$ cat src/rtl/amber48_fetch.sv
// amber48 instruction fetch: credit-limited request issue, in-order response FIFO, redirect drain.
// Optional performance counters are built when AMBER48_FETCH_PERF_EN is defined.
package amber48_pkg;
    localparam int XLEN = 48;

    typedef struct packed {
        logic            valid;
        logic [XLEN-1:0] pc;
        logic [XLEN-1:0] instr;
    } amber48_decode_in_s;
endpackage

module amber48_fetch
    import amber48_pkg::*;
#(
    parameter logic [XLEN-1:0] RESET_PC  = 48'h0,
    parameter int              BUF_DEPTH = 2
) (
    input  logic               clk,
    input  logic               rst,
    output logic               imem_req_valid,
    input  logic               imem_req_ready,
    output logic [XLEN-1:0]    imem_req_addr,
    input  logic               imem_rsp_valid,
    input  logic [XLEN-1:0]    imem_rsp_data,
    input  logic               redirect_valid,
    input  logic [XLEN-1:0]    redirect_pc,
    output amber48_decode_in_s fetch_o,
    input  logic               fetch_ready
`ifdef AMBER48_FETCH_PERF_EN
    ,
    output logic [31:0]        perf_fetched,
    output logic [31:0]        perf_bubbles
`endif
);
    localparam int PW = $clog2(BUF_DEPTH);
    localparam int CW = $clog2(BUF_DEPTH + 1);

    typedef enum logic {RUN, DRAIN} state_e;

    state_e          state_q, state_d;
    logic [XLEN-1:0] pc_q, pc_d;
    logic [CW-1:0]   outstanding_q, outstanding_d;
    logic [CW-1:0]   drop_q, drop_d;
    logic [CW-1:0]   count_q, count_d;
    logic [PW-1:0]   wr_ptr_q, wr_ptr_d;
    logic [PW-1:0]   rd_ptr_q, rd_ptr_d;

    logic [XLEN-1:0] buf_pc_mem    [BUF_DEPTH];
    logic [XLEN-1:0] buf_instr_mem [BUF_DEPTH];

    logic            req_fire;
    logic            push;
    logic            pop;
    logic            fetch_valid;
    logic [CW:0]     credit_used;
    logic [CW-1:0]   remaining;
    logic [XLEN-1:0] rsp_pc;

    function automatic logic [PW-1:0] ptr_inc(input logic [PW-1:0] p);
        return (p == PW'(BUF_DEPTH - 1)) ? '0 : p + PW'(1);
    endfunction

    assign credit_used    = {1'b0, outstanding_q} + {1'b0, count_q};
    assign imem_req_valid = !rst && (state_q == RUN) && (credit_used < (CW+1)'(BUF_DEPTH))
                            && !redirect_valid;
    assign imem_req_addr  = pc_q;
    assign req_fire       = imem_req_valid && imem_req_ready;
    assign fetch_valid    = (count_q != '0) && !redirect_valid;
    assign pop            = fetch_valid && fetch_ready;
    assign remaining      = outstanding_q - CW'(imem_rsp_valid);
    // Requests since the last redirect are consecutive, so the oldest one sits outstanding words behind pc.
    assign rsp_pc         = pc_q - XLEN'(outstanding_q);

    always_comb begin
        fetch_o = '0;
        if (fetch_valid) begin
            fetch_o.valid = 1'b1;
            fetch_o.pc    = buf_pc_mem[rd_ptr_q];
            fetch_o.instr = buf_instr_mem[rd_ptr_q];
        end
    end

    always_comb begin
        state_d       = state_q;
        pc_d          = pc_q;
        outstanding_d = outstanding_q;
        drop_d        = drop_q;
        count_d       = count_q;
        wr_ptr_d      = wr_ptr_q;
        rd_ptr_d      = rd_ptr_q;
        push          = 1'b0;
        if (req_fire) begin
            pc_d = pc_q + XLEN'(1);
        end
        unique case (state_q)
            RUN: begin
                if (redirect_valid) begin
                    pc_d          = redirect_pc;
                    count_d       = '0;
                    wr_ptr_d      = '0;
                    rd_ptr_d      = '0;
                    outstanding_d = '0;
                    if (remaining != '0) begin
                        state_d = DRAIN;
                        drop_d  = remaining;
                    end
                end else begin
                    push          = imem_rsp_valid;
                    outstanding_d = outstanding_q + CW'(req_fire) - CW'(imem_rsp_valid);
                    count_d       = count_q + CW'(push) - CW'(pop);
                    if (push) begin
                        wr_ptr_d = ptr_inc(wr_ptr_q);
                    end
                    if (pop) begin
                        rd_ptr_d = ptr_inc(rd_ptr_q);
                    end
                end
            end
            DRAIN: begin
                if (redirect_valid) begin
                    pc_d = redirect_pc;
                end
                if (imem_rsp_valid) begin
                    drop_d = drop_q - CW'(1);
                    if (drop_q == CW'(1)) begin
                        state_d = RUN;
                    end
                end
            end
            default: state_d = RUN;
        endcase
    end

    always_ff @(posedge clk or posedge rst) begin
        if (rst) begin
            state_q       <= RUN;
            pc_q          <= RESET_PC;
            outstanding_q <= '0;
            drop_q        <= '0;
            count_q       <= '0;
            wr_ptr_q      <= '0;
            rd_ptr_q      <= '0;
        end else begin
            state_q       <= state_d;
            pc_q          <= pc_d;
            outstanding_q <= outstanding_d;
            drop_q        <= drop_d;
            count_q       <= count_d;
            wr_ptr_q      <= wr_ptr_d;
            rd_ptr_q      <= rd_ptr_d;
        end
    end

    always_ff @(posedge clk) begin
        if (push) begin
            buf_pc_mem[wr_ptr_q]    <= rsp_pc;
            buf_instr_mem[wr_ptr_q] <= imem_rsp_data;
        end
    end

`ifdef AMBER48_FETCH_PERF_EN
    logic [31:0] perf_fetched_q, perf_fetched_d;
    logic [31:0] perf_bubbles_q, perf_bubbles_d;

    always_comb begin
        perf_fetched_d = perf_fetched_q;
        perf_bubbles_d = perf_bubbles_q;
        if (pop && (perf_fetched_q != '1)) begin
            perf_fetched_d = perf_fetched_q + 32'd1;
        end
        if (fetch_ready && !fetch_valid && (perf_bubbles_q != '1)) begin
            perf_bubbles_d = perf_bubbles_q + 32'd1;
        end
    end

    always_ff @(posedge clk or posedge rst) begin
        if (rst) begin
            perf_fetched_q <= '0;
            perf_bubbles_q <= '0;
        end else begin
            perf_fetched_q <= perf_fetched_d;
            perf_bubbles_q <= perf_bubbles_d;
        end
    end

    assign perf_fetched = perf_fetched_q;
    assign perf_bubbles = perf_bubbles_q;
`endif
endmodule

$ cat config.mk
export PLATFORM = ihp-sg13g2
export DESIGN_NAME = amber48_fetch
export DESIGN_NICKNAME = d
export VERILOG_FILES = /design/src/rtl/amber48_fetch.sv
export SDC_FILE = /design/constraint.sdc
export NUM_CORES = 1
export LEC_CHECK = 0
export ABC_AREA = 1
export BUFFER_PORTS_ARGS = -buffer_cell sg13g2_buf_2
export CORE_MARGIN = 25
export CORE_UTILIZATION = 40
export CTS_CLUSTER_DIAMETER = 150
export DETAILED_ROUTE_END_ITERATION = 12
export HOLD_SLACK_MARGIN = 0.15
export PLACE_DENSITY_LB_ADDON = 0.08
export SLEW_MARGIN = 20
export SYNTH_ARGS = -nofsm -noshare
export SYNTH_HDL_FRONTEND = slang
export SYNTH_SLANG_ARGS = --single-unit
$ cat constraint.sdc
create_clock -name clk -period 6 [get_ports clk]
set_input_delay 0.9 -clock clk [delete_from_list [all_inputs] [get_ports clk]]
set_output_delay 0.9 -clock clk [all_outputs]
set_load 0.01 [all_outputs]
# == Word level (Yosys, flattened, before mapping) ==
# Memories as Yosys holds them, arrays and structs flattened.
# Cells that the tools add are included.
# op_classes
addsub,11
n_lt_le_gt_ge,1
eq_ne,4
n_mux,24
bitwise,1
n_reduce_logical,16
# op_table
cell,count
97-bit two-way mux,1
48-bit two-way mux,2
"48-bit by 1-bit adder with 48-bit output, second input constant",1
48-bit by 2-bit subtractor with 48-bit output,1
1-bit two-way mux,14
2-bit two-way mux,5
2-bit nonzero test,5
1-bit logical AND,6
2-bit by 1-bit subtractor with 2-bit output,3
2-bit by 1-bit adder with 2-bit output,2
"2-bit != test, second input constant",2
2-bit one-hot mux with 2 select lines,1
2-bit AND reduction,2
2-bit by 2-bit adder with 3-bit output,1
"3-bit by 2-bit < comparator with 1-bit output, second input constant",1
3-bit AND reduction,1
"1-bit adder, second input constant",2
"2-bit by 1-bit == test with 1-bit output, second input constant",1
1-bit zero test,2
"2-bit by 1-bit != test with 1-bit output, second input constant",1
1-bit one-hot mux with 2 select lines,1
"2-bit by 1-bit subtractor with 2-bit output, second input constant",1
1-bit inverter,1
# totals
register_bits,57
ram_bits,192
inputBits,102
elab_cells,66
n_memories,2
# mem_list
name,words,width,rd,rd_clocked_by_memory_dff,write_ports,line,text
buf_instr_mem,2,48,1,0,1,50,logic [XLEN-1:0] buf_instr_mem [BUF_DEPTH];
buf_pc_mem,2,48,1,0,1,49,logic [XLEN-1:0] buf_pc_mem [BUF_DEPTH];

# == Longest topological paths before layout ==
# Gate-level depths: netlist (run 1).
# logic_depth
word_depth,8
ltp_mapped,24
depth_no_buf,24

# == Worst setup path after synthesis (run 1) ==
# No wires, ideal clock.
# synth_path
path_type,in2out
start,input port redirect_valid
end,output port fetch_o[52] in the netlist's numbering
arrival_ns,1.635
required_ns,5.100
setup_slack_ns,3.465
cell_stages,6
path_buffers,3
cell_sequence,buf_1 > a21oi_1 > inv_1 > buf_1 > buf_1 > nor2_1
# synth_rtl
element,line,text
start: declaration,26,"input logic redirect_valid,"
end: declaration,28,"output amber48_decode_in_s fetch_o,"

# == Worst setup path in the final report (run 1) ==
# layout_path
start,"register pc_q[0], in the netlist imem_req_addr[0]"
end,"register pc_q[41], in the netlist imem_req_addr[41]"
# layout_between
elab_chain_len,3
# layout_rtl
element,line,text
start: declaration,42,"logic [XLEN-1:0] pc_q, pc_d;"
start signal: assignment,146,pc_q <= pc_d;
48-bit by 1-bit adder with 48-bit output,94,pc_d = pc_q + XLEN'(1);
48-bit two-way mux,93,if (req_fire) begin
48-bit two-way mux,"98, 121",
# Every way passes these cells. The select of a mux whose other input is x is not followed.
# A chain may end at the register's enable or synchronous reset.

==> impl_results.md, run 1 <==
- Commonest non-fill, non-tap cell in the layout: dfrbpq_1
- Max-fanout violation count: 0
- First-pass GRT wire length: 82,680 um
- Cell count after synthesis: 1,608
- Total number of yosys warnings: 1
- Share of layout cells above drive strength 1: 15.03%
- Period minus WS final: 3.616 ns
- CTS tree: built
- Worst Path Max Fanout: 8
- Required time worst endpoint: 6.17 ns
- MaxCap Viol Count: 0
- Multi-input logic area: 0.009678 mm^2
- Place WS: 2.442 ns
- FF+latch area: 0.01220 mm^2
- Chip Width: 295 um
- Fillers: 3,637
- Drt first pass iters: 4
- Synth Flop Type: dfrbpq_1
- Number of vias per cell: 5.446
- Core Region: 0.05911 mm^2
- CP peak stage delay: 0.55 ns
- DRC: 0
- RSZ-0062 raised after global routing: false
- Layout Nets: 2,211
- Layout Skew: 0.008723 ns
- Largest area contributor in the netlist: dfrbpq_1
- Gates resized, CTS repair: 0
- Num Clock Sinks: 249
- R2R cell count: 15
- Area growth, synth to finish: 21.68%
- Worst setup margin: 2.384 ns
- Yosys cell types: 34
- CTS Buf Count: 41
- Setup Buffers After CTS: 0
- Most numerous cell on the critical path: nor3_2
- Setup violators final: 0
- Pwr per Cell Area: 208.0 mW/mm^2
- Clk slew on worst S/H paths: 0.03 ns
- Most frequent cells in the layout: 249 x dfrbpq_1, 247 x buf_2, 240 x nand2_1
- WP buf/inv: 1
- Hold Violations, Final: 0
- CP endpoint kind: flop
- Clock Latency Late Sink: 0.29 ns
- Final wirelength: 54,910 um
- Standard-cell rows: 64
- Clk buf depth: 3
- Max Slew Vio Count: 0
- Hold Crit Depth: 2
- CP startpoint kind: flop
- Slew @ Worst Pin: 0.5639 ns
- Drt first-iter violations: 480
- Mean Syn Cell Area: 14.93 um^2
- Delay-heaviest family, CP: simple AND/OR/NAND/NOR gates
- Clock group share of total power: 23.1%
- Internal: 0.004582 W
- Flops & latches, synth: 249
- Largest net degree at the start of global routing: 9
- Sw Pwr: 0.001492 W
- Sequential group share of total power: 55.2%
- Crit-path slowest cell: nand4_1
- Gate power share: 21.7%
- H-tree levels: 3
- Vias in the first global route: 12,110
- Setup TNS: 0 ns
- Seq/Total Area, Yosys: 50.81%
- Sw Ratio: 24.56%
- RD Place Congestion: 0.5433
- Initial antenna violation count: 0
- Worst VDD drop: 4013 uV
- Data arrival, critical path: 3.79 ns
- Port bufs: 247
- Crit Path Category: flop to flop
- Slew Limit Headroom: 77.51%
- Via count: 11,490
- Max Clk Rate: 276.6 MHz
- Total die area: 0.08703 mm^2
- Leak: 1985 nW
- WL per Instance: 26.03 um
- Largest cells by area after synthesis: dfrbpq_1 51%, a21oi_1 7.7%, nand2_1 7.3%
- Tap cells: 0
- Critical path cell sequence: nand3_1 -> nor3_2 -> nand4_1 -> nor3_2 -> nand4_1 -> nor3_2 -> nand4_1 -> nor3_2 -> nand4_1 -> nor3_2 -> buf_1 -> nand3_1 -> nand2_1 -> nand3_1 -> nand2_1
- # diodes: 0
- Crit share post-route: 60.27%
- CTS root buf: buf_8
- Status: finished, final reports clean
- Tot GR Track Use: 8.175%
- Grt total ovfl: 0
- Routed Antenna Nets: 0
- Post-cts hold buffer count: 0
- Die Y: 295 um
- Synth Cell Area: 0.02401 mm^2
- Hpwl dp: 44,280 um
- Worst hold path class: flop to flop
- Top-area cell type share of the netlist area: 50.81%
- Starting Density: 40.62%
- Ports: 248
- Critical Path Stages: 15
## power by group through the flow
stage	clock network (W)	registers (W)	logic (W)
after global routing	0.00149	0.00341	0.00152
after CTS	0.00143	0.00336	0.00135
after detailed placement	0	0.00337	0.00134
after global placement	0	0.00336	0.00133
final	0.00141	0.00335	0.00132
after floorplan	0	0.00330	0.000896
## state kept, by name (all words and copies together) (netlist names)
name	count
wr_ptr_q	1
imem_req_addr	48
count_q	2
buf_instr_mem	96
state_q	1
rd_ptr_q	1
drop_q	2
outstanding_q	2
buf_pc_mem	96
## layer usage
layer   wire length, um  track usage (%)  vias up
Metal1                -                -     6238
Metal2            28210            19.10     5109
Metal3            26010            14.07      136
Metal4              674                0        3
Metal5               10                0        -
## worst register-to-register path, delay by kind of cell, from the launching register on
family | cells | stage delay, ns
buffers and inverters | 1 | 0.21
AND/OR/NAND/NOR | 14 | 3.05
flip-flops | 1 | 0.26
## cell type report
class                   count  share of cell area, %
tie cells                 192                  4.770
repair buffers            381                  11.00
clock buffers              42                  5.850
multi-input cells        1060                  33.13
clock inverters             1                0.01863
flip-flops and latches    249                  41.75
inverters                 184                  3.484
## cells in the mapped netlist, drive strengths merged (2+ instances only)
master and instances:
dfrbpq 249, nand2 244, nor2 239, a21oi 204
inv 184, buf 113, o21ai 113, nand3 58
mux2 50, a22oi 43, xnor2 39, nor3 22
nand4 13, nand2b 9, nor4 9, a21o 8
nor2b 2, xor2 2
## path summary, 6_finish.rpt
check	to	from	slack, ns
min reg2reg	buf_pc_mem[0][35]	buf_pc_mem[0][35]	0.30
max in group asynchronous	imem_req_addr[41]	rst	4.03
min	buf_pc_mem[0][35]	buf_pc_mem[0][35]	0.30
max reg2reg	imem_req_addr[41]	imem_req_addr[0]	2.38
max	imem_req_addr[41]	imem_req_addr[0]	2.38
min in group asynchronous	count_q[1]	rst	0.98
## stage by stage
step | area (um^2) | power [W] | cells | hold WS [ns] | utilization, %
final | 29220 | 0.006076 | 2109 | 0.2967 | 49.43
after global routing | 29220 | 0.006418 | 2109 | 0.3095 | 49.43
after CTS | 29220 | 0.006133 | 2109 | 0.3019 | 49.43
after detailed placement | 27500 | 0.004709 | 2066 | 0.2931 | 46.53
after global placement | 27500 | 0.004690 | 2066 | 0.2882 | 46.53
after floorplan | 25400 | 0.004194 | 1799 | 0.2735 | -
## kinds of logic after synthesis
group / count (synthesis) / synth area share [%]
compound gates: 369 / 14.41
xor+xnor: 41 / 2.479
buf+inv: 298 / 8.857
flops: 249 / 50.81
mux: 50 / 3.779
other cells: 1 / 0.03023
simple gates: 600 / 19.64
Note: power is estimated with default switching activity, not from simulation.
==> inputs of run 2 (changes only) <==
- clock period: 6 -> 3.16 ns (I/O delays scaled with it)
==> impl_results.md, run 2 (synthesis results as in run 1) <==
- Status: finished, final reports clean
- Required time worst endpoint: 3.33 ns (-2.84 ns)
- Chip Width: 295 um (unchanged)
- Post-DP Area: 0.02760 mm^2 (+0.35%)
- # diodes: 0 (unchanged)
- Most frequent cells in the layout: 252 x buf_2, 249 x dfrbpq_1, 240 x nand2_1
- R2R cell count: 16 (+1)
- Worst Path Max Fanout: 8 (unchanged)
- CP endpoint kind: flop
- WL Metal4: 1068 um (+58%)
- Setup Buffers After CTS: 0 (unchanged)
- Max Slew Vio Count: 0 (unchanged)
- Hold Violations, Final: 0 (unchanged)
- Final Cell Area: 0.02933 mm^2 (+0.40%)
- Clock Latency Late Sink: 0.29 ns (about the same)
- HP Start: buf_pc_mem[0][39]
- Max Clk Rate: 357.9 MHz (+29%)
- DRC: 0 (unchanged)
- Worst VDD drop: 18,090 uV (+350%)
- RD Place Congestion: 0.5583 (+2.8%)
- Place WS: 0.2123 ns (-2.230 ns)
- Gates resized, CTS repair: 0 (unchanged)
- Slew @ Worst Pin: 0.4322 ns (-0.1317 ns)
- Clock group share of total power: 23.1% (about the same)
- R2r startpoint: imem_req_addr[2]
- Die Y: 295 um (unchanged)
- Clk buf depth: 3 (unchanged)
- Standard-cell rows: 64 (unchanged)
- Ports: 248 (unchanged)
- Util after Layout: 49.63% (+0.20 points)
- Drt first-iter violations: 586 (+22%)
- Via count: 11,540 (+0.47%)
- Worst hold path class: flop to flop
- Setup violators final: 0 (unchanged)
- Metal3 routed WL: 26,080 um (+0.29%)
- Crit Path Category: flop to flop
- WL per Instance: 26.30 um (+1.0%)
- Setup TNS: 0 ns (unchanged)
- Crit share post-route: 88.41% (+28 points)
- CTS Buf Count: 41 (unchanged)
- Slew Limit Headroom: 82.76% (+5.3 points)
- Hpwl dp: 45,090 um (+1.8%)
- Layout Skew: 0.007907 ns (-0.0008158 ns)
- CTS root buf: buf_8
- Num Clock Sinks: 249 (unchanged)
- Leak: 1984 nW (about the same)
- Core Region: 0.05911 mm^2 (unchanged)
- CP startpoint kind: flop
- H-tree levels: 3 (unchanged)
- Routed Antenna Nets: 0 (unchanged)
- Share of layout cells above drive strength 1: 15.21% (+0.18 points)
- Routed Metal2 length: 28,680 um (+1.7%)
- Data arrival, critical path: 2.96 ns (-0.83 ns)
- Clk slew on worst S/H paths: 0.03 ns (about the same)
- Initial antenna violation count: 0 (unchanged)
- Gate power share: 21.9% (+0.2 points)
- Commonest non-fill, non-tap cell in the layout: buf_2
- Drt first pass iters: 4 (unchanged)
- Max-fanout violation count: 0 (unchanged)
- Worst setup margin: 0.3663 ns (-2.018 ns)
- R2R setup slack: 0.37 ns (-2.02 ns)
- Internal: 0.008708 W (+90%)
- Largest net degree at the start of global routing: 9 (unchanged)
- Period minus WS final: 2.794 ns (-0.8222 ns)
- CP Launch Point: imem_req_addr[2]
- First-pass GRT wire length: 83,640 um (+1.2%)
- Fillers: 3,602 (-0.96%)
- Layout Nets: 2,225 (+0.63%)
- Sequential group share of total power: 55.0% (-0.2 points)
- Total die area: 0.08703 mm^2 (unchanged)
- Area growth, synth to finish: 22.17%
- Tot GR Track Use: 8.254% (+0.079 points)
- Post-cts hold buffer count: 0 (unchanged)
- Pwr per Cell Area: 394.3 mW/mm^2 (+90%)
- CTS tree: built
- CP endpoint: imem_req_addr[43]
- Sw Pwr: 0.002855 W (+91%)
- Tap cells: 0 (unchanged)
- MaxCap Viol Count: 0 (unchanged)
- Starting Density: 40.62% (unchanged)
- Sw Ratio: 24.69% (+0.12 points)
- Vias in the first global route: 12,090 (-0.20%)
- Worst r2r dst: imem_req_addr[43]
- Number of vias per cell: 5.436 (-0.19%)
- Final wirelength: 55,840 um (+1.7%)
- Port bufs: 247 (unchanged)
- RSZ-0062 raised after global routing: false
- Grt total ovfl: 0 (unchanged)
[run 2: cell count changes in the layout (fill, tap and decap cells not counted), sizes merged]
| cell | before | now |
|---|---|---|
| buf | 423 | 437 |
[run 2: area by class of cell]
type	instances	area [um^2]	share of cell area (%)
Sequential cell	249	12200	41.58
Multi-Input combinational cell	1060	9678	32.99
Timing Repair Buffer	395	3331	11.36
Clock buffer	42	1709	5.827
Tie cell	192	1393	4.750
Inverter	184	1018	3.470
Clock inverter	1	5.443	0.01856
[run 2: metrics by stage]
stage / cells / hold slack, ns / power, W
global route: 2123 / 0.3095 / 0.01220
global placement: 2078 / 0.2901 / 0.008932
finish: 2123 / 0.2976 / 0.01157
CTS: 2121 / 0.3010 / 0.01168
floorplan: 1799 / 0.2735 / 0.007963
detailed placement: 2078 / 0.2928 / 0.008977
[run 2: routing by layer]
metal | GRT usage, % | share of wire [%] | vias to the layer above
Metal2 | 19.34 | 51 | 5138
Metal3 | 14.11 | 47 | 148
Metal4 | 0.06467 | 1.9 | 0
Metal5 | 0 | 0 | -
Metal1 | - | - | 6254
[run 2: how the worst min path moves through the flow]
stage | cells after the start | slack, ns | end
finish | 2 | 0.30 | buf_pc_mem[0][39]
global placement | 2 | 0.29 | buf_pc_mem[0][23]
global route | 2 | 0.31 | drop_q[1]
floorplan | 2 | 0.27 | drop_q[1]
CTS | 2 | 0.30 | drop_q[1]
detailed placement | 2 | 0.29 | buf_pc_mem[0][37]
[run 2: critical path, cell delays in order, from the launching register on]
cell      delay [ns]
dfrbpq_1        0.21
nand3_1         0.14
nor3_2          0.15
nand4_1         0.24
nor3_2          0.19
nand4_1         0.23
nor3_2          0.19
nand4_1         0.18
nor3_2          0.24
nand4_1         0.17
buf_4           0.12
nor3_2          0.15
buf_1           0.21
nand3_1         0.11
nand2_1         0.05
nand3_1         0.07
nand2_1         0.04
[run 2: power groups by stage]
| stage | registers (W) | clock network (W) | logic (W) |
|---|---|---|---|
| 2_1_floorplan | 0.00626 | 0 | 0.00170 |
| 5_1_grt | 0.00646 | 0.00282 | 0.00292 |
| 6_report | 0.00636 | 0.00267 | 0.00253 |
| 4_1_cts | 0.00637 | 0.00271 | 0.00259 |
| 3_3_place_gp | 0.00638 | 0 | 0.00255 |
| 3_5_place_dp | 0.00640 | 0 | 0.00258 |
==> inputs of run 3 (changes only) <==
- CELL_PAD_IN_SITES_DETAIL_PLACEMENT: not set -> 1
- CELL_PAD_IN_SITES_GLOBAL_PLACEMENT: not set -> 1
- CORE_ASPECT_RATIO: not set -> 1.1
- PLACE_DENSITY_LB_ADDON: 0.08 -> 0.3
==> impl_results.md, run 3 (synthesis results as in run 1) <==
- Total die area: 0.08705 mm^2 (about the same)
- Layout Nets: 2,230 (+0.22%)
- Routed Metal2 length: 31,640 um (+10%)
- Starting Density: 40.72% (+0.10 points)
- R2R cell count: 18 (+2)
- WL Metal4: 1003 um (-6.1%)
- Vias in the first global route: 12,940 (+7.1%)
- Worst VDD drop: 6343 uV (-65%)
- Required time worst endpoint: 3.34 ns (about the same)
- Grt total ovfl: 0 (unchanged)
- Ports: 248 (unchanged)
- Clock Latency Late Sink: 0.29 ns (about the same)
- Layout Skew: 0.007759 ns (-0.0001486 ns)
- Final wirelength: 59,990 um (+7.4%)
- Crit Path Category: flop to flop
- Slew Limit Headroom: 84.15% (+1.4 points)
- Chip Width: 283.6 um (-3.9%)
- Crit share post-route: 95.16% (+6.7 points)
- Worst hold path class: flop to flop
- CP peak stage delay: 0.25 ns (about the same)
- CP startpoint kind: flop
- Tot GR Track Use: 8.901% (+0.65 points)
- CP endpoint kind: flop
- Commonest non-fill, non-tap cell in the layout: buf_2
- Routed Antenna Nets: 0 (unchanged)
- Final Cell Area: 0.02936 mm^2 (about the same)
- Data arrival, critical path: 3.18 ns (+0.22 ns)
- Max Clk Rate: 332.6 MHz (-7.1%)
- Leak: 1790 nW (-9.7%)
- Crit-path slowest cell: nand4_1
- Port bufs: 247 (unchanged)
- First-pass GRT wire length: 91,550 um (+9.5%)
- Status: finished, final reports clean
- Largest net degree at the start of global routing: 9 (unchanged)
- Gates resized, CTS repair: 0 (unchanged)
- Most frequent cells in the layout: 250 x buf_2, 249 x dfrbpq_1, 240 x nand2_1
- Critical Path Stages: 18 (+2)
- Most numerous cell on the critical path: nor3_2
- Standard-cell rows: 67 (+4.7%)
- Max-fanout violation count: 0 (unchanged)
- Share of layout cells above drive strength 1: 15.04% (-0.18 points)
- Period minus WS final: 3.007 ns (+0.2133 ns)
- Via count: 11,880 (+2.9%)
- Post-DP Area: 0.02753 mm^2 (-0.23%)
- # diodes: 0 (unchanged)
- Die Y: 307.0 um (+4.1%)
- Drt first pass iters: 4 (unchanged)
- Fillers: 4,176 (+16%)
- Metal3 routed WL: 27,350 um (+4.9%)
- WL per Instance: 28.19 um (+7.2%)
- CTS root buf: buf_8
- Hpwl dp: 48,730 um (+8.1%)
- DRC: 0 (unchanged)
- MaxCap Viol Count: 0 (unchanged)
- Delay-heaviest family, CP: simple AND/OR/NAND/NOR gates
- Clk buf depth: 3 (unchanged)
- Area growth, synth to finish: 22.28% (about the same)
- CTS Buf Count: 41 (unchanged)
- H-tree levels: 3 (unchanged)
- Util after Layout: 49.80% (+0.17 points)
- Core Region: 0.05896 mm^2 (-0.25%)
- Initial antenna violation count: 0 (unchanged)
- Clk slew on worst S/H paths: 0.03 ns (about the same)
- Tap cells: 0 (unchanged)
- Max Slew Vio Count: 0 (unchanged)
- Num Clock Sinks: 249 (unchanged)
- WP buf/inv: 4 (+2)
- Slew @ Worst Pin: 0.3974 ns (-0.03480 ns)
- Number of vias per cell: 5.581 (+2.7%)
- Drt first-iter violations: 504 (-14%)
- Worst Path Max Fanout: 7 (-1)
- Hold Violations, Final: 0 (unchanged)
- Setup violators final: 0 (unchanged)
- WHS: 0.2996 ns (+0.001997 ns)
- Pwr per Cell Area: 396.3 mW/mm^2 (+0.50%)
- CTS tree: built
- RD Place Congestion: 0.5631 (+0.86%)
- Critical path cell sequence: nand3_1 -> nor3_2 -> nand4_1 -> buf_2 -> nor3_2 -> nand4_1 -> nor3_2 -> nand4_1 -> buf_1 -> nor3_2 -> nand4_1 -> buf_1 -> nor3_2 -> buf_1 -> nand3_1 -> nand2_1 -> nand3_1 -> nand2_1
- Hold Crit Depth: 2 (unchanged)
## run 3: layout make-up
type | instances | area [um^2] | share of cell area, %
Clock buffer | 42 | 1709 | 5.822
Clock inverter | 1 | 5.443 | 0.01854
Inverter | 184 | 1018 | 3.467
Multi-Input combinational cell | 1060 | 9678 | 32.96
Sequential cell | 249 | 12200 | 41.55
Tie cell | 192 | 1393 | 4.746
Timing Repair Buffer | 400 | 3357 | 11.43
## run 3: worst min-delay path, stage by stage, from the launching register on
cell      delay, ns
dfrbpq_1       0.16
inv_1          0.04
o21ai_1        0.06
## run 3: through the flow
step	setup slack [ns]	setup TNS, ns	power (W)	std cells
floorplan	0.8119	0	0.007963	1799
global placement	0.2019	0	0.008889	2070
detailed placement	0.02533	0	0.009026	2070
CTS	0.004891	0	0.01172	2113
global route	-0.06448	-0.2669	0.01226	2128
finish	0.1530	0	0.01163	2128
## run 3: final timing paths
kind | from | to | slack [ns]
min | buf_pc_mem[0][32] | buf_pc_mem[0][32] | 0.30
min reg2reg | buf_pc_mem[0][32] | buf_pc_mem[0][32] | 0.30
max | imem_req_addr[1] | imem_req_addr[45] | 0.15
max reg2reg | imem_req_addr[1] | imem_req_addr[45] | 0.15
max in group asynchronous | rst | imem_req_addr[3] | 2.02
min in group asynchronous | rst | count_q[0] | 0.59
## run 3: repair_timing
action | in CTS | in global routing
setup endpoints to repair | 0 | 15
setup buffers | 0 | 15
hold buffers | 0 | 0
## run 3: metal layers
metal / vias up / track usage (%) / share of wire [%]
Metal5: - / 0 / 0
Metal4: 0 / 0.04925 / 1.7
Metal3: 163 / 14.50 / 46
Metal1: 6280 / - / -
Metal2: 5434 / 21.79 / 53
## run 3: power by group
group / switching, W / internal [W]
combinational: 0.00155 / 0.00103
sequential: 0.000435 / 0.00595
clock: 0.000944 / 0.00173
